This run uses the ASAP7 PDK with modified .lib files. The gates' delay, capacitance and power values were changed, so the results differ from those of the original ASAP7. The other PDK files (.lef, .gds, wire RC) are unchanged.

File: config.mk
export PLATFORM = asap7
export DESIGN_NAME = muldiv_hilo
export DESIGN_NICKNAME = d
export VERILOG_FILES = /design/src/rtl/muldiv_pkg.sv /design/src/rtl/muldiv_step.sv /design/src/rtl/muldiv_hilo.sv
export SDC_FILE = /design/constraint.sdc
export NUM_CORES = 1
export LEC_CHECK = 0
export ABC_AREA = 1
export BC_NLDM_LIB_FILES = /design/modified/asap7sc7p5t_AO_RVT_FF_nldm_211120.lib /design/modified/asap7sc7p5t_INVBUF_RVT_FF_nldm_220122.lib /design/modified/asap7sc7p5t_OA_RVT_FF_nldm_211120.lib /design/modified/asap7sc7p5t_SIMPLE_RVT_FF_nldm_211120.lib /design/modified/asap7sc7p5t_SEQ_RVT_FF_nldm_220123.lib
export BUFFER_PORTS_ARGS = -buffer_cell BUFx2_ASAP7_75t_R
export CAP_MARGIN = 5
export CORE_MARGIN = 1
export CORE_UTILIZATION = 55
export CORNER = BC
export CTS_BUF_LIST = BUFx8_ASAP7_75t_R
export CTS_CLUSTER_SIZE = 12
export DETAILED_ROUTE_END_ITERATION = 6
export PLACE_DENSITY_LB_ADDON = 0.2
export SYNTH_ARGS = -nofsm -noshare
export SYNTH_HDL_FRONTEND = slang
export SYNTH_SLANG_ARGS = --single-unit
File: constraint.sdc
# times in ps, capacitances in fF
create_clock -name clk -period 250 [get_ports clk]
set_input_delay 0 -clock clk [delete_from_list [all_inputs] [get_ports clk]]
set_output_delay 0 -clock clk [all_outputs]
set_load 2 [all_outputs]
File: src/rtl/muldiv_pkg.sv
// muldiv_pkg: shared constants, op encoding and state type for muldiv_hilo.
// Divide support is compiled in only when MULDIV_DIV_EN is defined.
package muldiv_pkg;

    localparam int XLEN = 32;
    localparam int ITER = 32;

    localparam logic [2:0] OP_MULT  = 3'b000;
    localparam logic [2:0] OP_MULTU = 3'b001;
    localparam logic [2:0] OP_DIV   = 3'b010;
    localparam logic [2:0] OP_DIVU  = 3'b011;
    localparam logic [2:0] OP_MTHI  = 3'b100;
    localparam logic [2:0] OP_MTLO  = 3'b101;

    typedef enum logic [1:0] {
        S_IDLE = 2'd0,
        S_CALC = 2'd1,
        S_FIX  = 2'd2
    } state_e;

    // Magnitude of v when treated as signed, raw v otherwise.
    function automatic logic [XLEN-1:0] mag(input logic [XLEN-1:0] v,
                                            input logic sgn);
        return (sgn && v[XLEN-1]) ? -v : v;
    endfunction

endpackage

File: src/rtl/muldiv_step.sv
// muldiv_step: one combinational iteration of shift-add multiply or
// restoring divide (divide path present only with MULDIV_DIV_EN).
module muldiv_step
    import muldiv_pkg::*;
(
`ifdef MULDIV_DIV_EN
    input  logic                is_div,
`endif
    input  logic [2*XLEN-1:0]   acc_i,
    input  logic [XLEN-1:0]     opnd_i,
    output logic [2*XLEN-1:0]   acc_o
);

    logic [XLEN:0] sum;
`ifdef MULDIV_DIV_EN
    logic [XLEN:0] sh;
    logic [XLEN:0] diff;
`endif

    // Multiply: acc = {partial product, remaining multiplier bits}.
    // Divide: acc = {partial remainder, dividend/quotient shift reg}.
    always_comb begin
        sum   = {1'b0, acc_i[2*XLEN-1:XLEN]}
              + (acc_i[0] ? {1'b0, opnd_i} : '0);
        acc_o = {sum, acc_i[XLEN-1:1]};
`ifdef MULDIV_DIV_EN
        sh   = acc_i[2*XLEN-1:XLEN-1];
        diff = sh - {1'b0, opnd_i};
        if (is_div) begin
            if (!diff[XLEN])
                acc_o = {diff[XLEN-1:0], acc_i[XLEN-2:0], 1'b1};
            else
                acc_o = {sh[XLEN-1:0], acc_i[XLEN-2:0], 1'b0};
        end
`endif
    end

endmodule

File: src/rtl/muldiv_hilo.sv
// muldiv_hilo: iterative multiply/divide unit owning HI/LO.
// Define MULDIV_DIV_EN to include div/divu; otherwise they are ignored.
module muldiv_hilo
    import muldiv_pkg::*;
#(
    parameter int W = XLEN
) (
    input  logic         clk,
    input  logic         rst,
    input  logic         start,
    input  logic [2:0]   op,
    input  logic [W-1:0] a,
    input  logic [W-1:0] b,
    output logic         busy,
    output logic         done,
    output logic         div0,
    output logic [W-1:0] hi,
    output logic [W-1:0] lo
);

    state_e          state_q, state_d;
    logic [4:0]      cnt_q, cnt_d;
    logic [2*W-1:0]  acc_q, acc_d, step_acc, prod_neg;
    logic [W-1:0]    opnd_q, opnd_d;
    logic            neg_lo_q, neg_lo_d;
    logic [W-1:0]    hi_q, hi_d, lo_q, lo_d;
    logic            done_q, done_d;
    logic            sgn;
`ifdef MULDIV_DIV_EN
    logic            is_div_q, is_div_d;
    logic            neg_hi_q, neg_hi_d;
    logic            div0_q, div0_d;
`endif

    muldiv_step u_step (
`ifdef MULDIV_DIV_EN
        .is_div (is_div_q),
`endif
        .acc_i  (acc_q),
        .opnd_i (opnd_q),
        .acc_o  (step_acc)
    );

    // Request decode, iteration control and sign-corrected commit.
    always_comb begin
        state_d  = state_q;
        cnt_d    = cnt_q;
        acc_d    = acc_q;
        opnd_d   = opnd_q;
        neg_lo_d = neg_lo_q;
        hi_d     = hi_q;
        lo_d     = lo_q;
        done_d   = 1'b0;
        sgn      = ~op[0];
        prod_neg = -acc_q;
`ifdef MULDIV_DIV_EN
        is_div_d = is_div_q;
        neg_hi_d = neg_hi_q;
`endif
        unique case (state_q)
            S_IDLE: begin
                if (start) begin
                    case (op)
                        OP_MULT, OP_MULTU: begin
                            acc_d    = {{W{1'b0}}, mag(b, sgn)};
                            opnd_d   = mag(a, sgn);
                            neg_lo_d = sgn & (a[W-1] ^ b[W-1]);
                            cnt_d    = '0;
                            state_d  = S_CALC;
`ifdef MULDIV_DIV_EN
                            is_div_d = 1'b0;
`endif
                        end
`ifdef MULDIV_DIV_EN
                        OP_DIV, OP_DIVU: begin
                            if (b == '0) begin
                                done_d = 1'b1;
                            end else begin
                                acc_d    = {{W{1'b0}}, mag(a, sgn)};
                                opnd_d   = mag(b, sgn);
                                neg_lo_d = sgn & (a[W-1] ^ b[W-1]);
                                neg_hi_d = sgn & a[W-1];
                                is_div_d = 1'b1;
                                cnt_d    = '0;
                                state_d  = S_CALC;
                            end
                        end
`endif
                        OP_MTHI: begin
                            hi_d   = a;
                            done_d = 1'b1;
                        end
                        OP_MTLO: begin
                            lo_d   = a;
                            done_d = 1'b1;
                        end
                        default: ;
                    endcase
                end
            end
            S_CALC: begin
                acc_d = step_acc;
                cnt_d = cnt_q + 5'd1;
                if (cnt_q == 5'(ITER - 1))
                    state_d = S_FIX;
            end
            S_FIX: begin
                hi_d    = neg_lo_q ? prod_neg[2*W-1:W] : acc_q[2*W-1:W];
                lo_d    = neg_lo_q ? prod_neg[W-1:0] : acc_q[W-1:0];
`ifdef MULDIV_DIV_EN
                if (is_div_q) begin
                    lo_d = neg_lo_q ? -acc_q[W-1:0] : acc_q[W-1:0];
                    hi_d = neg_hi_q ? -acc_q[2*W-1:W] : acc_q[2*W-1:W];
                end
`endif
                done_d  = 1'b1;
                state_d = S_IDLE;
            end
            default: state_d = S_IDLE;
        endcase
    end

`ifdef MULDIV_DIV_EN
    // div0 is re-evaluated on every accepted request and held otherwise.
    always_comb begin
        div0_d = div0_q;
        if (state_q == S_IDLE && start && op <= OP_MTLO)
            div0_d = (op == OP_DIV || op == OP_DIVU) && (b == '0);
    end
`endif

    // State registers with synchronous reset.
    always_ff @(posedge clk) begin
        if (rst) begin
            state_q  <= S_IDLE;
            cnt_q    <= '0;
            acc_q    <= '0;
            opnd_q   <= '0;
            neg_lo_q <= 1'b0;
            hi_q     <= '0;
            lo_q     <= '0;
            done_q   <= 1'b0;
`ifdef MULDIV_DIV_EN
            is_div_q <= 1'b0;
            neg_hi_q <= 1'b0;
            div0_q   <= 1'b0;
`endif
        end else begin
            state_q  <= state_d;
            cnt_q    <= cnt_d;
            acc_q    <= acc_d;
            opnd_q   <= opnd_d;
            neg_lo_q <= neg_lo_d;
            hi_q     <= hi_d;
            lo_q     <= lo_d;
            done_q   <= done_d;
`ifdef MULDIV_DIV_EN
            is_div_q <= is_div_d;
            neg_hi_q <= neg_hi_d;
            div0_q   <= div0_d;
`endif
        end
    end

    assign busy = (state_q != S_IDLE);
    assign done = done_q;
    assign hi   = hi_q;
    assign lo   = lo_q;
`ifdef MULDIV_DIV_EN
    assign div0 = div0_q;
`else
    assign div0 = 1'b0;
`endif

endmodule

File: asap7_excerpts/config.mk
# Excerpt of asap7/config.mk
# A value set with ?= is a default, which the design's own settings replace.
export DONT_USE_CELLS          = *x1p*_ASAP7* *xp*_ASAP7*
export DONT_USE_CELLS          += SDF* ICG*
export IO_PLACER_H             ?= M4
export IO_PLACER_V             ?= M5
export MIN_ROUTING_LAYER       ?= M2
export MIN_CLK_ROUTING_LAYER   ?= M4
export MAX_ROUTING_LAYER       ?= M7
File: asap7_excerpts/tech.lef
# Excerpt of asap7/lef/asap7_tech_1x_201209.lef
LAYER M2
  TYPE ROUTING ;
  DIRECTION HORIZONTAL ;
  WIDTH 0.018 ;
  PITCH 0.045 0.036 ;
END M2
LAYER M3
  TYPE ROUTING ;
  DIRECTION VERTICAL ;
  PITCH 0.036 ;
  WIDTH 0.018 ;
END M3
LAYER M4
  TYPE ROUTING ;
  DIRECTION HORIZONTAL ;
  PITCH 0.048 ;
  WIDTH 0.024 ;
END M4
LAYER M5
  TYPE ROUTING ;
  DIRECTION VERTICAL ;
  PITCH 0.048 ;
  WIDTH 0.024 ;
END M5
LAYER M6
  TYPE ROUTING ;
  DIRECTION HORIZONTAL ;
  PITCH 0.064 ;
  WIDTH 0.032 ;
END M6
LAYER M7
  TYPE ROUTING ;
  DIRECTION VERTICAL ;
  PITCH 0.064 ;
  WIDTH 0.032 ;
  TYPE ROUTING ;
  DIRECTION VERTICAL ;
END M7
# Excerpt of asap7/lef/asap7sc7p5t_28_R_1x_220121a.lef
SITE asap7sc7p5t
  CLASS CORE ;
  SIZE 0.054 BY 0.270 ;
END asap7sc7p5t
File: asap7_excerpts/setRC.tcl
# Excerpt of asap7/setRC.tcl
# Resistance in kohm and capacitance in fF, per um of wire. Final timing uses extracted values instead.
set_layer_rc -layer M2 -resistance 4.62311E-02 -capacitance 1.84542E-01
set_layer_rc -layer M3 -resistance 3.63251E-02 -capacitance 1.53955E-01
set_layer_rc -layer M4 -resistance 2.03083E-02 -capacitance 1.89434E-01
set_layer_rc -layer M5 -resistance 1.93005E-02 -capacitance 1.71593E-01
set_layer_rc -layer M6 -resistance 1.18619E-02 -capacitance 1.76146E-01
set_layer_rc -layer M7 -resistance 1.25311E-02 -capacitance 1.47030E-01
set_wire_rc -signal -resistance 3.23151E-02 -capacitance 1.73323E-01
set_wire_rc -clock -resistance 5.13971E-02 -capacitance 1.44549E-01
File: asap7_excerpts/modified/cells.lib
/* modified .lib: these are not the original PDK's values */
/* An excerpt, not the whole library; the values are the modified ones that the flow read. It holds,
   for a selection of cell families, the type with the most total area after synthesis of the first
   run. It also covers part of the worst setup path after synthesis of the first run. Delay tables
   are given for some arcs of that path, cut to the rows and columns near its slews and loads. Where
   several tables fit an arc's edges, the slowest sets its delay; tables that set no delay on this
   path are left out. Further tables are examples, with their first few index points only. Units and
   nominal conditions, the same in each file, are given once. Everything else is left out. */
/* /design/modified/asap7sc7p5t_AO_RVT_FF_nldm_211120.lib (modified) */
library (asap7sc7p5t_AO_RVT_FF_nldm_211120) {
  delay_model : table_lookup;
  capacitive_load_unit (1,ff);
  leakage_power_unit : "1pW";
  time_unit : "1ps";
  voltage_unit : "1V";
  nom_voltage : 0.77;
  lu_table_template (delay_template_7x7_x1) {
    variable_1 : input_net_transition;
    variable_2 : total_output_net_capacitance;
  }
  power_lut_template (power_template_7x7_x1) {
    variable_1 : input_transition_time;
    variable_2 : total_output_net_capacitance;
  }
  cell (AO21x1_ASAP7_75t_R) {
    area : 0.08748;
    leakage_power () {
      value : 45.9285;
    }
    pin (Y) {
      direction : output;
      function : "(A1 * A2) + (B)";
      internal_power () {
        related_pin : "B";
        when : "(!A1 * !A2)";
        rise_power (power_template_7x7_x1) {
          index_1 ("5, 10");
          index_2 ("0.72, 1.44");
          values ( \
            "0.117089, 0.122598", \
            "0.111467, 0.116" \
          );
        }
      }
    }
    pin (A1) {
      direction : input;
      capacitance : 0.669609;
      rise_capacitance : 0.669609;
      fall_capacitance : 0.660525;
    }
    pin (A2) {
      direction : input;
      capacitance : 0.684907;
      rise_capacitance : 0.684907;
      fall_capacitance : 0.684721;
    }
    pin (B) {
      direction : input;
      capacitance : 0.68522;
      rise_capacitance : 0.676963;
      fall_capacitance : 0.68522;
    }
  }
  cell (AOI21x1_ASAP7_75t_R) {
    area : 0.11664;
    pin (Y) {
      direction : output;
      function : "(!A1 * !B) + (!A2 * !B)";
      timing () {
        related_pin : "A2";
        timing_sense : negative_unate;
        timing_type : combinational;
        cell_rise (delay_template_7x7_x1) {
          index_1 ("10, 20");
          index_2 ("0.36, 0.72, 1.44");
          values ( \
            "10.1729, 11.4959, 13.9683", \
            "12.3074, 13.8657, 16.7223" \
          );
        }
      }
    }
    pin (A1) {
      direction : input;
      capacitance : 1.33897;
      rise_capacitance : 1.32114;
      fall_capacitance : 1.33897;
    }
    pin (A2) {
      direction : input;
      capacitance : 1.17695;
      rise_capacitance : 1.17595;
      fall_capacitance : 1.17695;
    }
    pin (B) {
      direction : input;
      capacitance : 1.34095;
      rise_capacitance : 1.34095;
      fall_capacitance : 1.33826;
    }
  }
}
/* /design/modified/asap7sc7p5t_INVBUF_RVT_FF_nldm_220122.lib (modified) */
library (asap7sc7p5t_INVBUF_RVT_FF_nldm_211120) {
  lu_table_template (delay_template_7x7_x1) {
    variable_1 : input_net_transition;
    variable_2 : total_output_net_capacitance;
  }
  cell (BUFx12f_ASAP7_75t_R) {
    area : 0.26244;
    pin (Y) {
      direction : output;
      function : "A";
      timing () {
        related_pin : "A";
        timing_sense : positive_unate;
        timing_type : combinational;
        cell_rise (delay_template_7x7_x1) {
          index_1 ("10, 20, 40, 80");
          index_2 ("5.76, 11.52, 23.04");
          values ( \
            "14.4862, 16.5085, 20.0097", \
            "17.1983, 19.244, 22.76", \
            "20.9152, 22.9949, 26.5702", \
            "25.7057, 27.896, 31.5214" \
          );
        }
      }
    }
    pin (A) {
      direction : input;
      capacitance : 3.22617;
      rise_capacitance : 3.22617;
      fall_capacitance : 3.22017;
    }
  }
  cell (BUFx2_ASAP7_75t_R) {
    area : 0.0729;
    leakage_power () {
      value : 33.9217;
    }
    pin (Y) {
      direction : output;
      function : "A";
    }
    pin (A) {
      direction : input;
      capacitance : 0.715532;
      rise_capacitance : 0.715532;
      fall_capacitance : 0.715115;
    }
  }
  cell (INVx1_ASAP7_75t_R) {
    area : 0.04374;
    leakage_power () {
      value : 12.7203;
    }
    pin (Y) {
      direction : output;
      function : "!A";
      timing () {
        related_pin : "A";
        timing_sense : negative_unate;
        timing_type : combinational;
        cell_fall (delay_template_7x7_x1) {
          index_1 ("20, 40");
          index_2 ("1.44, 2.88, 5.76");
          values ( \
            "8.02656, 11.3435, 16.7869", \
            "10.2832, 14.7685, 21.5274" \
          );
        }
      }
    }
    pin (A) {
      direction : input;
      capacitance : 0.854645;
      rise_capacitance : 0.854598;
      fall_capacitance : 0.854645;
    }
  }
}
/* /design/modified/asap7sc7p5t_OA_RVT_FF_nldm_211120.lib (modified) */
library (asap7sc7p5t_OA_RVT_FF_nldm_211120) {
  lu_table_template (delay_template_7x7_x1) {
    variable_1 : input_net_transition;
    variable_2 : total_output_net_capacitance;
  }
  cell (OAI21x1_ASAP7_75t_R) {
    area : 0.11664;
    leakage_power () {
      value : 33.8826;
    }
    pin (Y) {
      direction : output;
      function : "(!A1 * !A2) + (!B)";
      timing () {
        related_pin : "A2";
        timing_sense : negative_unate;
        timing_type : combinational;
        cell_rise (delay_template_7x7_x1) {
          index_1 ("10, 20");
          index_2 ("2.88, 5.76");
          values ( \
            "15.1322, 22.8417", \
            "17.6492, 25.3967" \
          );
        }
      }
    }
    pin (A1) {
      direction : input;
      capacitance : 1.47466;
      rise_capacitance : 1.47466;
      fall_capacitance : 1.45765;
    }
    pin (A2) {
      direction : input;
      capacitance : 1.28391;
      rise_capacitance : 1.28236;
      fall_capacitance : 1.28391;
    }
    pin (B) {
      direction : input;
      capacitance : 1.64088;
      rise_capacitance : 1.64014;
      fall_capacitance : 1.64088;
    }
  }
}
/* /design/modified/asap7sc7p5t_SIMPLE_RVT_FF_nldm_211120.lib (modified) */
library (asap7sc7p5t_SIMPLE_RVT_FF_nldm_250407) {
  lu_table_template (delay_template_7x7) {
    variable_1 : input_net_transition;
    variable_2 : total_output_net_capacitance;
  }
  power_lut_template (power_template_7x7) {
    variable_1 : input_transition_time;
    variable_2 : total_output_net_capacitance;
  }
  cell (AND3x1_ASAP7_75t_R) {
    area : 0.08748;
    cell_leakage_power : 43.848;
    leakage_power () {
      value : 43.848;
    }
    pin (Y) {
      direction : output;
      function : "(A * B * C)";
      timing () {
        related_pin : "A";
        timing_sense : positive_unate;
        timing_type : combinational;
        cell_rise (delay_template_7x7) {
          index_1 ("5, 10, 20");
          index_2 ("0.72, 1.44, 2.88");
          values ( \
            "17.1568, 19.9452, 24.7066", \
            "18.5246, 21.2975, 26.0515", \
            "21.2359, 24.0233, 28.7923" \
          );
        }
      }
    }
    pin (A) {
      direction : input;
      capacitance : 0.718654;
      rise_capacitance : 0.717664;
      fall_capacitance : 0.718654;
    }
    pin (B) {
      direction : input;
      capacitance : 0.673692;
      rise_capacitance : 0.673692;
      fall_capacitance : 0.661404;
    }
    pin (C) {
      direction : input;
      capacitance : 0.709959;
      rise_capacitance : 0.709959;
      fall_capacitance : 0.696826;
    }
  }
  cell (FAx1_ASAP7_75t_R) {
    area : 0.20412;
    cell_leakage_power : 77.0779;
    leakage_power () {
      value : 77.0779;
    }
    pin (CON) {
      direction : output;
      function : "(!A * !B) + (!A * !CI) + (!B * !CI)";
      timing () {
        related_pin : "B";
        timing_sense : negative_unate;
        timing_type : combinational;
        when : "(!A * CI)";
        cell_rise (delay_template_7x7) {
          index_1 ("20, 40");
          index_2 ("1.44, 2.88");
          values ( \
            "25.2408, 33.514", \
            "31.7136, 40.3204" \
          );
        }
      }
    }
    pin (SN) {
      direction : output;
      function : "(A * B * !CI) + (A * !B * CI) + (!A * B * CI) + (!A * !B * !CI)";
    }
    pin (A) {
      direction : input;
      capacitance : 2.14544;
      rise_capacitance : 2.14544;
      fall_capacitance : 2.14347;
    }
    pin (B) {
      direction : input;
      capacitance : 2.35408;
      rise_capacitance : 2.35065;
      fall_capacitance : 2.35408;
    }
    pin (CI) {
      direction : input;
      capacitance : 1.73385;
      rise_capacitance : 1.73149;
      fall_capacitance : 1.73385;
    }
  }
  cell (NAND2x1_ASAP7_75t_R) {
    area : 0.08748;
    cell_leakage_power : 37.2416;
    leakage_power () {
      value : 37.2416;
    }
    pin (Y) {
      direction : output;
      function : "(!A) + (!B)";
      internal_power () {
        related_pin : "B";
        rise_power (power_template_7x7) {
          index_1 ("5, 10");
          index_2 ("0.72, 1.44");
          values ( \
            "0.287481, 0.31431", \
            "0.2622, 0.285476" \
          );
        }
      }
    }
    pin (A) {
      direction : input;
      capacitance : 1.4782;
      rise_capacitance : 1.4782;
      fall_capacitance : 1.43207;
    }
    pin (B) {
      direction : input;
      capacitance : 1.48035;
      rise_capacitance : 1.47815;
      fall_capacitance : 1.48035;
    }
  }
  cell (NAND2x2_ASAP7_75t_R) {
    area : 0.1458;
    pin (Y) {
      direction : output;
      function : "(!A) + (!B)";
      timing () {
        related_pin : "B";
        timing_sense : negative_unate;
        timing_type : combinational;
        cell_fall (delay_template_7x7) {
          index_1 ("10, 20, 40");
          index_2 ("2.88, 5.76");
          values ( \
            "6.14081, 8.41777", \
            "7.58085, 10.4881", \
            "9.32287, 13.1851" \
          );
        }
      }
    }
    pin (A) {
      direction : input;
      capacitance : 2.87575;
      rise_capacitance : 2.87575;
      fall_capacitance : 2.78958;
    }
    pin (B) {
      direction : input;
      capacitance : 3.04381;
      rise_capacitance : 3.03859;
      fall_capacitance : 3.04381;
    }
  }
  cell (NOR2x1_ASAP7_75t_R) {
    area : 0.08748;
    cell_leakage_power : 21.1015;
    leakage_power () {
      value : 21.1015;
    }
    pin (Y) {
      direction : output;
      function : "(!A * !B)";
    }
    pin (A) {
      direction : input;
      capacitance : 1.30733;
      rise_capacitance : 1.2633;
      fall_capacitance : 1.30733;
    }
    pin (B) {
      direction : input;
      capacitance : 1.32503;
      rise_capacitance : 1.32503;
      fall_capacitance : 1.32268;
    }
  }
  cell (NOR2x2_ASAP7_75t_R) {
    area : 0.1458;
    pin (Y) {
      direction : output;
      function : "(!A * !B)";
      timing () {
        related_pin : "B";
        timing_sense : negative_unate;
        timing_type : combinational;
        cell_fall (delay_template_7x7) {
          index_1 ("5, 10, 20");
          index_2 ("1.44, 2.88, 5.76");
          values ( \
            "5.98549, 7.86217, 11.4165", \
            "7.3512, 9.37046, 12.966", \
            "9.11369, 11.7841, 16.0617" \
          );
        }
      }
    }
    pin (A) {
      direction : input;
      capacitance : 2.52997;
      rise_capacitance : 2.44654;
      fall_capacitance : 2.52997;
    }
    pin (B) {
      direction : input;
      capacitance : 2.6719;
      rise_capacitance : 2.6719;
      fall_capacitance : 2.66683;
    }
  }
  cell (OR4x1_ASAP7_75t_R) {
    area : 0.10206;
    cell_leakage_power : 39.6083;
    leakage_power () {
      value : 39.6083;
    }
    pin (Y) {
      direction : output;
      function : "(A) + (B) + (C) + (D)";
      timing () {
        related_pin : "A";
        timing_sense : positive_unate;
        timing_type : combinational;
        cell_rise (delay_template_7x7) {
          index_1 ("5, 10");
          index_2 ("0.72, 1.44, 2.88");
          values ( \
            "10.7739, 12.9985, 17.1704", \
            "12.3133, 14.5406, 18.7247" \
          );
        }
      }
    }
    pin (A) {
      direction : input;
      capacitance : 0.630653;
      rise_capacitance : 0.630653;
      fall_capacitance : 0.629165;
    }
    pin (B) {
      direction : input;
      capacitance : 0.589099;
      rise_capacitance : 0.578058;
      fall_capacitance : 0.589099;
    }
    pin (C) {
      direction : input;
      capacitance : 0.587841;
      rise_capacitance : 0.575679;
      fall_capacitance : 0.587841;
    }
    pin (D) {
      direction : input;
      capacitance : 0.605225;
      rise_capacitance : 0.592003;
      fall_capacitance : 0.605225;
    }
  }
  cell (TIELOx1_ASAP7_75t_R) {
    area : 0.04374;
    cell_leakage_power : 0.726705;
    leakage_power () {
      value : 0.726705;
    }
    pin (L) {
      direction : output;
      function : "0";
    }
  }
  cell (XOR2x2_ASAP7_75t_R) {
    area : 0.16038;
    cell_leakage_power : 58.3564;
    leakage_power () {
      value : 58.3564;
    }
    pin (Y) {
      direction : output;
      function : "(A * !B) + (!A * B)";
      timing () {
        related_pin : "A";
        timing_sense : non_unate;
        timing_type : combinational;
        cell_rise (delay_template_7x7) {
          index_1 ("5, 10, 20");
          index_2 ("1.44, 2.88, 5.76");
          values ( \
            "26.2874, 29.2294, 34.2376", \
            "27.9572, 30.9039, 35.9111", \
            "30.8613, 33.8104, 38.8208" \
          );
        }
      }
    }
    pin (A) {
      direction : input;
      capacitance : 1.17507;
      rise_capacitance : 1.08409;
      fall_capacitance : 1.17507;
    }
    pin (B) {
      direction : input;
      capacitance : 1.27645;
      rise_capacitance : 1.27645;
      fall_capacitance : 1.26874;
    }
  }
}
/* /design/modified/asap7sc7p5t_SEQ_RVT_FF_nldm_220123.lib (modified) */
library (asap7sc7p5t_SEQ_RVT_FF_nldm_220123) {
  lu_table_template (delay_template_7x7) {
    variable_1 : input_net_transition;
    variable_2 : total_output_net_capacitance;
  }
  power_lut_template (passive_power_template_7x1) {
    variable_1 : input_transition_time;
  }
  cell (DFFHQNx1_ASAP7_75t_R) {
    area : 0.2916;
    leakage_power () {
      value : 102.475;
    }
    pin (QN) {
      direction : output;
      function : "IQN";
      timing () {
        related_pin : "CLK";
        timing_sense : non_unate;
        timing_type : rising_edge;
        cell_rise (delay_template_7x7) {
          index_1 ("5, 10");
          index_2 ("2.88, 5.76, 11.52");
          values ( \
            "33.1757, 40.2866, 52.7341", \
            "34.3763, 41.5033, 53.9609" \
          );
        }
      }
    }
    pin (CLK) {
      direction : input;
      capacitance : 0.54289;
      rise_capacitance : 0.538147;
      fall_capacitance : 0.54289;
      internal_power () {
        when : "(!D * !QN)";
        fall_power (passive_power_template_7x1) {
          index_1 ("5, 10");
          values ( \
            "0.715339, 0.709565" \
          );
        }
      }
    }
    pin (D) {
      direction : input;
      capacitance : 0.646204;
      rise_capacitance : 0.646204;
      fall_capacitance : 0.644026;
    }
    ff (IQN,IQNN) {
      clocked_on : "CLK";
      next_state : "!D";
    }
  }
}
# results with the modified .lib
Word-level counts from Yosys, hierarchy flattened

Cells that the tools add are included.

Register bits after elaboration: 169
Bits of input ports: 70
Output and inout bits: 67
Word-level logic and storage cells: 65

Add/subtract/negate cells: 5
Equality and inequality tests: 11
Mux-type cells: 24
Bitwise gates (word level): 3
Reductions and logical operators: 14

Operators with widths:

| operator                                                        | number |
|---|---|
| 32-bit 2-to-1 mux                                               | 9 |
| 64-bit 2-to-1 mux                                               | 2 |
| 32-bit one-hot mux with 2 select lines                          | 2 |
| 64-bit one-hot mux with 2 select lines                          | 1 |
| 32-bit negation                                                 | 2 |
| 64-bit negation                                                 | 1 |
| 32-bit by 33-bit adder with 33-bit output                       | 1 |
| 3-bit AND reduction                                             | 5 |
| 5-bit 2-to-1 mux                                                | 2 |
| 5-bit one-hot mux with 2 select lines                           | 1 |
| 3-bit == test, second input constant                            | 2 |
| 2-bit 2-to-1 mux                                                | 3 |
| 2-bit by 1-bit != test with 1-bit output, second input constant | 3 |
| 2-bit nonzero test                                              | 3 |
| 5-bit by 1-bit adder with 5-bit output, second input constant   | 1 |
| 5-bit == test, second input constant                            | 1 |
| 2-bit != test, second input constant                            | 2 |
| 2-bit one-hot mux with 2 select lines                           | 1 |
| 2-bit OR reduction                                              | 2 |
| 3-bit by 1-bit == test with 1-bit output, second input constant | 1 |
| 3-bit logical NOT                                               | 1 |
| 2-bit by 1-bit == test with 1-bit output, second input constant | 1 |
| 2-bit == test, second input constant                            | 1 |
| 1-bit logical AND                                               | 2 |
| other kinds (6)                                                 | 7 |

Longest topological paths before layout

Gate-level depths: netlist of the first run.

Depth after elaboration: 6
Gate-level depth with buffers: 17
Gate-level depth less buffers: 16

Hierarchy

Synthesis of the first run repeated with hierarchy kept, for this count alone.

Cells, all modules: 2,512
Area, all modules: 261.419 um2

By module, submodules not included:

| module      | times used | cells an instance | area an instance (um2) | seq. area each (um2) |
|---|---|---|---|---|
| muldiv_hilo | 1          | 1,860             | 197.967                | 49.280 |
| muldiv_step | 1          | 652               | 63.452                 | 0.000 |

Worst setup path before layout of the first run

Ideal clock, no wire load.

Path type: register to register
Start: reg acc_q[0]
End: reg acc_q[47]
Library setup time: 9.5 ps
Arrival time: 275.8 ps
Data required time: 240.5 ps
Path slack: -35.3 ps
Stages on the path, launching flop included: 17
Buffers on the path: 3
Clock period less this slack: 285.3 ps
Cells stage by stage: DFFHQNx1 -> BUFx12f -> BUFx12f -> BUFx12f -> NOR3x1 -> FAx1 -> INVx1 -> NAND3x2 -> NAND2x2 -> NAND2x2 -> NOR2x2 -> OAI21x1 -> NAND2x1 -> INVx2 -> NAND2x1 -> AO21x1 -> AOI21x1

Cells in the longest elaborated chain, start to end: 3

Ends and longest elaborated chain:

| element                                   | RTL line           | source |
|---|---|---|
| from (decl)                               | muldiv_hilo.sv:23  | `logic [2*W-1:0] acc_q, acc_d, step_acc, prod_neg;` |
| from (signal assigned)                    | muldiv_hilo.sv:137 | `acc_q <= '0;` |
| from (signal assigned)                    | muldiv_hilo.sv:151 | `acc_q <= acc_d;` |
| 32-bit 2-to-1 mux                         | muldiv_step.sv:24  | `+ (acc_i[0] ? {1'b0, opnd_i} : '0);` |
| 32-bit by 33-bit adder with 33-bit output | muldiv_step.sv:24  |  |
| 64-bit one-hot mux with 2 select lines    | muldiv_hilo.sv:60  | `unique case (state_q)` |

Every way passes these cells.
A chain may end at the register's enable or synchronous reset.

Worst setup path in the final report of the first run

Start: reg state_q[1]
End: reg hi_q[29] (netlist: hi[29])

Cells in the longest elaborated chain, start to end: 3
Elaborated cells on any way between the ends: 7
Those cells by class: eq/ne: 3; mux: 1; reduce/logical: 3

Ends and longest elaborated chain:

| element                                                                                 | RTL line           | source |
|---|---|---|
| from (decl)                                                                             | muldiv_hilo.sv:21  | `state_e state_q, state_d;` |
| from (signal assigned)                                                                  | muldiv_hilo.sv:149 | `state_q <= state_d;` |
| 2-bit logical NOT or 2-bit == test (tied branches)                                      | muldiv_hilo.sv:60  |  |
| 2-bit by 1-bit != test with 1-bit output (no source line), or another cell as far along | --                 |  |
| 3-bit AND reduction (no source line)                                                    | --                 |  |
| to (signal assigned)                                                                    | muldiv_hilo.sv:154 | `hi_q <= hi_d;` |
| to (decl)                                                                               | muldiv_hilo.sv:26  | `logic [W-1:0] hi_q, hi_d, lo_q, lo_d;` |

Several ways; a longest one is shown, not always the timed one.

Cells and area after synthesis of the first run, for the excerpt's cell types

Instances and area:

| cell type        | number | area of all instances (um2) |
|---|---|---|
| DFFHQNx1         | 169    | 49.280 |
| NAND2x1          | 487    | 42.603 |
| AO21x1           | 240    | 20.995 |
| INVx1            | 464    | 20.295 |
| OAI21x1          | 172    | 20.062 |
| AOI21x1          | 95     | 11.081 |
| NOR2x1           | 118    | 10.323 |
| BUFx2            | 100    | 7.290 |
| XOR2x2           | 32     | 5.132 |
| AND3x1           | 56     | 4.899 |
| NAND2x2          | 16     | 2.333 |
| OR4x1            | 18     | 1.837 |
| NOR2x2           | 11     | 1.604 |
| BUFx12f          | 6      | 1.575 |
| FAx1             | 1      | 0.204 |
| TIELOx1          | 1      | 0.044 |
| other types (27) | 337    | 42.151 |
| all cells        | 2,323  | 241.707 |

Slew, load and delay along the worst setup path after synthesis of the first run

Ideal clock, no wire load.

Path type: register to register
Clock arrival at the launching flip-flop: 0.0 ps

Arcs:

| cell type | timing arc | edges      | slew at the input (ps) | fanout | load capacitance (fF) | cell delay (ps) |
|---|---|---|---|---|---|---|
| DFFHQNx1  | CLK->QN    | rise->rise | 0.0                    | 1      | 3.23                  | 32.8 |
| BUFx12f   | A->Y       | rise->rise | 21.7                   | 10     | 21.26                 | 22.5 |
| BUFx12f   | A->Y       | rise->rise | 17.8                   | 10     | 12.32                 | 18.9 |
| BUFx12f   | A->Y       | rise->rise | 12.1                   | 10     | 12.06                 | 17.2 |
| NOR3x1    | A->Y       | rise->fall | 11.8                   | 2      | 4.30                  | 17.9 |
| FAx1      | B->CON     | fall->rise | 31.4                   | 2      | 1.52                  | 29.4 |
| INVx1     | A->Y       | rise->fall | 39.5                   | 2      | 5.17                  | 20.0 |
| NAND3x2   | B->Y       | fall->rise | 25.9                   | 3      | 5.69                  | 16.7 |
| NAND2x2   | B->Y       | rise->fall | 26.5                   | 1      | 3.04                  | 8.3 |
| NAND2x2   | B->Y       | fall->rise | 10.8                   | 2      | 4.15                  | 9.1 |
| NOR2x2    | B->Y       | rise->fall | 17.2                   | 2      | 2.61                  | 10.6 |
| OAI21x1   | A2->Y      | fall->rise | 13.8                   | 2      | 3.42                  | 17.5 |
| NAND2x1   | B->Y       | rise->fall | 29.6                   | 2      | 3.13                  | 12.1 |
| INVx2     | A->Y       | fall->rise | 16.2                   | 1      | 1.48                  | 6.0 |
| NAND2x1   | B->Y       | rise->fall | 7.0                    | 1      | 0.66                  | 4.0 |
| AO21x1    | A1->Y      | fall->fall | 5.1                    | 1      | 1.18                  | 20.5 |
| AOI21x1   | A2->Y      | fall->rise | 13.1                   | 1      | 0.65                  | 12.0 |

Arrival time: 275.8 ps
Data required time: 240.5 ps
Path slack: -35.3 ps

# results with the modified .lib
==> metrics.yaml, run 1 <==
cts:
  h-tree-depth: 4
  cts_buffers: 17
  ctsLongestPathBuffers: 2
  cts_num_sinks: 169
  cts-root-buf: "BUFx8"
  cts_tree: "built"
  clk_latency_ps: 59
  path_clk_slew_ps: 17
setup_path:
  startpoint_type: "register"
  crit_type: "reg2reg"
  endpoint_kind: "register"
  crit_path_start: "state_q[1]"
  critPathRequiredTime_ps: 297
  cp_max_fo: 77
  critical_path_arrival_ps: 326
  endpoint: "hi[29]"
  r2r-end: "hi[29]"
  reg2reg_setup_slack_ps: -29
  reg2reg_depth: 5
  worstReg2RegStart: "state_q[1]"
sta:
  max_slew_margin_pct: 1.775
  clock_skew_ps: 5.256
  report.final.hold_viol_count: 0
  slew_viol_final: 0
  layout_setup_ws_ps: -28.56
  fin_tns_setup_ps: -829.0
  period_share_pct: 111.4
  period_minus_slack_ps: 278.6
  rsz0062_at_grt: "true"
  whs_ps: 1.941
  fmax_mhz: 3590
  setup_viol: 57
  worstMarginPinSlew_ps: 314.3
status:
  status: "finished, violations left"
  violations: "setup timing"
global_route:
  grt_max_degree: 78
  grtUsageTotal_pct: 14.59
  first_global_vias: 18840
  grt_overflow_total: 0
  grt_pass1_wl_um: 9844
detailed_routing:
  viasPerCell: 7.187
  routedWlPerCell_um: 2.245
  drc: 0
  wl_um: 6476
  via_count: 20730
  m4WireLength_um: 680
  dr_wl_m3_um: 3391
  drt-m2-wl_um: 2307
  drt_iter0_drc: 337
  dr.pass1.iters: 6
  postRouteAntennaNets: 0
power:
  cellLeakagePower_nw: 95.50
  fin_total_pwr_mw: 3.601
  power_density_nw_per_um2: 12750
  irDropWorstVdd_v: 0.006210
floorplanning:
  initial_utilization_pct: 55.63
  die_h_um: 22.96
  row_count: 77
  die_area_sq_um: 527.3
  io_pins: 137
  die_x_um: 22.96
  core_area_sq_um: 434.5
final_layout:
  antenna_cells: 0
  area_delta_synth_final_pct: 16.88
  postLayoutCoreUtil_pct: 65.02
  nNetsFinal: 2788
  final_cells: 2884
  fillCellCount: 2389
  design_area_sq_um: 282.5
  drive_above_1_share_pct: 27.11
logic_synthesis:
  synth.top_cells.by_count: "NAND2x1 (487), INVx1 (464), AO21x1 (240), OAI21x1 (172), DFFHQNx1 (169)"
  yosys_warnings: 1
  postSynthAreaPerCell_sq_um: 0.1040
  synth_top_area_cell: "DFFHQNx1"
  synth_top_area_share_pct: 20.39
  synth_area_sq_um: 241.7
  synth.distinct_cells: 43
  synth_fp_nets: 2394
  synth_top_cells_by_area: "DFFHQNx1 (20%), NAND2x1 (18%), AO21x1 (8.7%), INVx1 (8.4%), OAI21x1 (8.3%)"
  yosysMostFrequentCell: "NAND2x1"
  ys_seq_elements: 169
  synth-main-ff-cell: "DFFHQNx1"
  syn_inst: 2323
  async_flop_share_pct: 0
  yosysSeqAreaShare_pct: 20.39
placement:
  placedInstanceArea_sq_um: 266.9
  port_buffers: 135
  dp_slack_ps: -14.32
  dp_hpwl_um: 5141
  dp.cells: 2706
  gp_congestion: 0.6205
run:
  maxCapViolCount: 0
hold_path:
  min_path_type: "in2reg"
worst min path at each step:
stage          depth (start not counted)  slack, ps  start   endpoint
6_report                               5          2   b[4]   acc_q[4]
5_1_grt                                5        0.8  a[24]     hi[24]
4_1_cts                                5        0.2  a[12]     hi[12]
3_5_place_dp                           4         29  b[21]  acc_q[21]
3_3_place_gp                           4         29  b[21]  acc_q[21]
2_1_floorplan                          2          8  op[0]  acc_q[31]
placed cells by master, fill, tap and decap left out, types with 16 or more instances in the layout:
| master | n |
|---|---|
| AND3x1 | 56 |
| AND4x1 | 24 |
| AO21x1 | 240 |
| AOI21x1 | 95 |
| BUFx2 | 274 |
| BUFx3 | 185 |
| BUFx6f | 29 |
| BUFx8 | 18 |
| DFFHQNx1 | 167 |
| INVx1 | 461 |
| INVx2 | 24 |
| NAND2x1 | 485 |
| NAND2x2 | 18 |
| NAND3x1 | 109 |
| NOR2x1 | 113 |
| NOR2x2 | 16 |
| OA211x2 | 22 |
| OA21x2 | 66 |
| OAI21x1 | 172 |
| OR4x1 | 18 |
| XOR2x2 | 32 |
power breakdown:
part	internal, mW	total [mW]	switching, mW
clock	0.413	0.853	0.440
combinational	0.610	1.51	0.904
sequential	1.11	1.23	0.121
cells by family after synthesis:
logic type	synth area share (%)
and+or+nand+nor	37.04
DFF	20.39
AOI/OAI and AO/OA	27.30
xor gates and xnor gates	2.256
other	0.01810
buffers and inverters	12.87
adders and majority gates	0.1387
what timing repair did:
action / 4_1_cts / 5_1_grt
cloned: 1 / 0
endpoints found under the hold margin: 134 / 1
pin swaps: 5 / 4
setup endpoints to repair: 55 / 71
resized for setup: 16 / 6
setup buffers: 4 / 1
hold buffers: 139 / 1
area by class of cell:
type	instances	area (sq um)	share of cell area (%)
multi-input cells	1557	162.0	57.35
well taps	154	4.491	1.590
tie cells	1	0.04374	0.01548
clock inverters	14	0.9331	0.3303
flip-flops and latches	169	49.31	17.45
inverters	480	21.35	7.556
repair buffers	491	41.20	14.59
clock buffers	18	3.149	1.115
critical path: stages, from the launching register on:
cell      delay (ps)
DFFHQNx1          33
BUFx3             22
NOR2x2            15
BUFx24            28
OA21x2            59
AOI21x1           13
flip-flops by register name, indices dropped and copies added, names as in the netlist:
name and count:
lo 32, hi 32, state_q 2, neg_lo_q 1, acc_q 64, cnt_q 5, done 1, opnd_q 32
metal layers:
metal / share of wire [%] / GRT usage (%) / vias to the layer above
M7: 0 / 0 / -
M4: 11 / 3.379 / 125
M3: 52 / 32.19 / 1299
M6: 0.031 / 0 / 0
M1: - / - / 8137
M2: 36 / 32.80 / 11160
M5: 1.5 / 1.715 / 3
Note: power is estimated with default switching activity, not from simulation.
==> run 2, diff against run 1 <==
--- a/config.mk
+++ b/config.mk
@@ -15,7 +15,7 @@
 export CTS_BUF_LIST = BUFx8_ASAP7_75t_R
 export CTS_CLUSTER_SIZE = 12
 export DETAILED_ROUTE_END_ITERATION = 6
-export PLACE_DENSITY_LB_ADDON = 0.2
+export PLACE_DENSITY = 0.8
 export SYNTH_ARGS = -nofsm -noshare
 export SYNTH_HDL_FRONTEND = slang
 export SYNTH_SLANG_ARGS = --single-unit
# results with the modified .lib
==> run 2 against run 1 <==
  * First-iteration DRC count is 26% higher
  * The flow still finishes with violations (setup timing)
  * Clock-buffer cell count is 1 lower
  * Critical path type unchanged
  * Die area did not move
  * Sequential share of layout area fell by 0.52 points
  * Flip-flop and latch count did not move
  * Largest cell class unchanged
  * Via count up 3.0%
  * Clock power is 3.5% higher
==> metrics.yaml, run 2 (synthesis results as in run 1) <==
sta:
  report.final.hold_viol_count: 0
  fmax_mhz: 3584
  max_slew_margin_pct: 44.55
  worstMarginPinSlew_ps: 177.4
  period_share_pct: 111.6
  layout_setup_ws_ps: -29.00
  clock_skew_ps: 12.60
  setup_viol: 54
  slew_viol_final: 0
  period_minus_slack_ps: 279.0
  rsz0062_at_grt: "true"
placement:
  placedInstanceArea_sq_um: 265.3
  dp_hpwl_um: 5018
  dp.cells: 2689
  port_buffers: 135
  gp_congestion: 0.6416
  dp_slack_ps: -16.59
setup_path:
  critical_path_arrival_ps: 330
  crit_type: "reg2reg"
  cpLargestDelayFamily: "simple AND/OR/NAND/NOR gates"
  crit_path_start: "acc_q[0]"
  reg2reg_setup_slack_ps: -29
  cp.depth: 16
  worstReg2RegStart: "acc_q[0]"
  crit_path_frequent_cell: "NAND2x1"
  path_cells: "BUFx6f > BUFx6f > INVx4 > NAND3x1 > NAND2x1 > INVx1 > NAND2x2 > NOR2x2 > NAND2x1 > INVx1 > AND2x2 > NAND2x1 > NAND2x1 > NAND2x1 > NAND3x1 > AOI21x1"
  r2r-end: "acc_q[62]"
  startpoint_type: "register"
  slowest_delay_ps: 39
  endpoint: "acc_q[62]"
  endpoint_kind: "register"
  critPathRequiredTime_ps: 301
  cp_max_fo: 7
  reg2reg_depth: 16
  critPathBufInv: 5
  cpMaxStageDelayCell: "DFFHQNx2"
cts:
  h-tree-depth: 4
  clk_latency_ps: 68
  path_clk_slew_ps: 18
  cts_tree: "built"
  cts_num_sinks: 169
  cts-root-buf: "BUFx8"
  ctsLongestPathBuffers: 2
  cts_buffers: 17
floorplanning:
  core_area_sq_um: 434.5
  die_x_um: 22.96
  die_area_sq_um: 527.3
  io_pins: 137
  die_h_um: 22.96
  initial_utilization_pct: 55.63
  row_count: 77
global_route:
  grtUsageTotal_pct: 14.53
  grt_pass1_wl_um: 9902
  grt_overflow_total: 0
  grt_max_degree: 78
  first_global_vias: 19340
power:
  fin_total_pwr_mw: 3.748
  irDropWorstVdd_v: 0.01073
  power_density_nw_per_um2: 12870
  cellLeakagePower_nw: 99.46
detailed_routing:
  drt_iter0_drc: 423
  drt-m2-wl_um: 2102
  wl_um: 6611
  routedWlPerCell_um: 2.250
  dr_wl_m3_um: 3498
  dr.pass1.iters: 4
  via_count: 21350
  top_layer: "M7"
  viasPerCell: 7.265
  m4WireLength_um: 852
  postRouteAntennaNets: 0
  drc: 0
final_layout:
  design_area_sq_um: 291.2
  final_cell_mix: "NAND2x1 (459), INVx1 (446), BUFx2 (308)"
  largest_register: "acc_q"
  largest_reg_flops: 64
  drive_above_1_share_pct: 30.75
  fillCellCount: 1974
  nNetsFinal: 2842
  area_delta_synth_final_pct: 20.47
  final_common_cell: "NAND2x1"
  final_cells: 2938
  postLayoutCoreUtil_pct: 67.02
  antenna_cells: 0
run:
  maxCapViolCount: 0
status:
  violations: "setup timing"
  status: "finished, violations left"
hold_path:
  min_path_type: "in2reg"
==> run 2: cell types whose count changed in the layout (fill, tap and decap cells not counted), moves of 3 or more <==
cell / change
BUFx2: +34
NAND2x1: -26
NAND2x2: +26
INVx1: -15
NOR2x1: -14
NOR2x2: +14
INVx2: +10
BUFx3: +9
INVx5: +4
BUFx6f: +3
==> run 2: cell type report <==
type,count,area [sq um],share of cell area [%]
Tie cell,1,0.04374,0.01502
Clock buffer,17,2.974,1.021
Timing Repair Buffer,545,46.55,15.99
Multi-Input combinational cell,1557,164.9,56.64
Clock inverter,15,1.298,0.4456
Tap cell,154,4.491,1.542
Sequential cell,169,49.32,16.94
Inverter,480,21.56,7.405
==> run 2: report_power, final <==
group	switching [mW]	total, mW	internal [mW]
clock	0.477	0.883	0.406
combinational	0.947	1.63	0.684
sequential	0.122	1.23	1.11
==> run 2: tightest hold or removal path: stages <==
cell and delay (ps):
BUFx2 11, BUFx3 28, AO21x1 25, AOI21x1 8
==> run 2: how the worst min path moves through the flow <==
stage,startpoint,end,slack (ps),cells past startpoint
floorplan,op[0],acc_q[31],8,2
CTS,a[1],opnd_q[1],0.2,5
global route,a[6],hi[6],-0.3,4
global placement,b[19],acc_q[19],29,4
finish,rst,hi[0],0.8,4
detailed placement,b[19],acc_q[19],29,4
==> run 2: what timing repair did <==
action                                  4_1_cts  5_1_grt
setup buffers                                17       25
hold endpoints to repair                    126       10
pin swaps                                    54       73
gates resized for setup                      53       51
hold buffers                                166        8
gates cloned                                  0        5
endpoints found under the setup margin       38       86
==> run 2: routing by layer <==
| layer | track usage [%] | vias to the layer above |
|---|---|---|
| M1 | - | 8244 |
| M2 | 31.58 | 11290 |
| M3 | 32.62 | 1628 |
| M4 | 3.218 | 163 |
| M5 | 2.299 | 12 |
| M6 | 0 | 6 |
| M7 | 0 | - |
==> run 2: stage by stage <==
step	TNS, ps	hold slack, ps
6_report	-754.5	0.7667
5_1_grt	-1030	-0.2533
4_1_cts	-189.6	0.2439
3_5_place_dp	-321.4	29.27
3_3_place_gp	-219.3	29.19
2_1_floorplan	-127.8	8.430
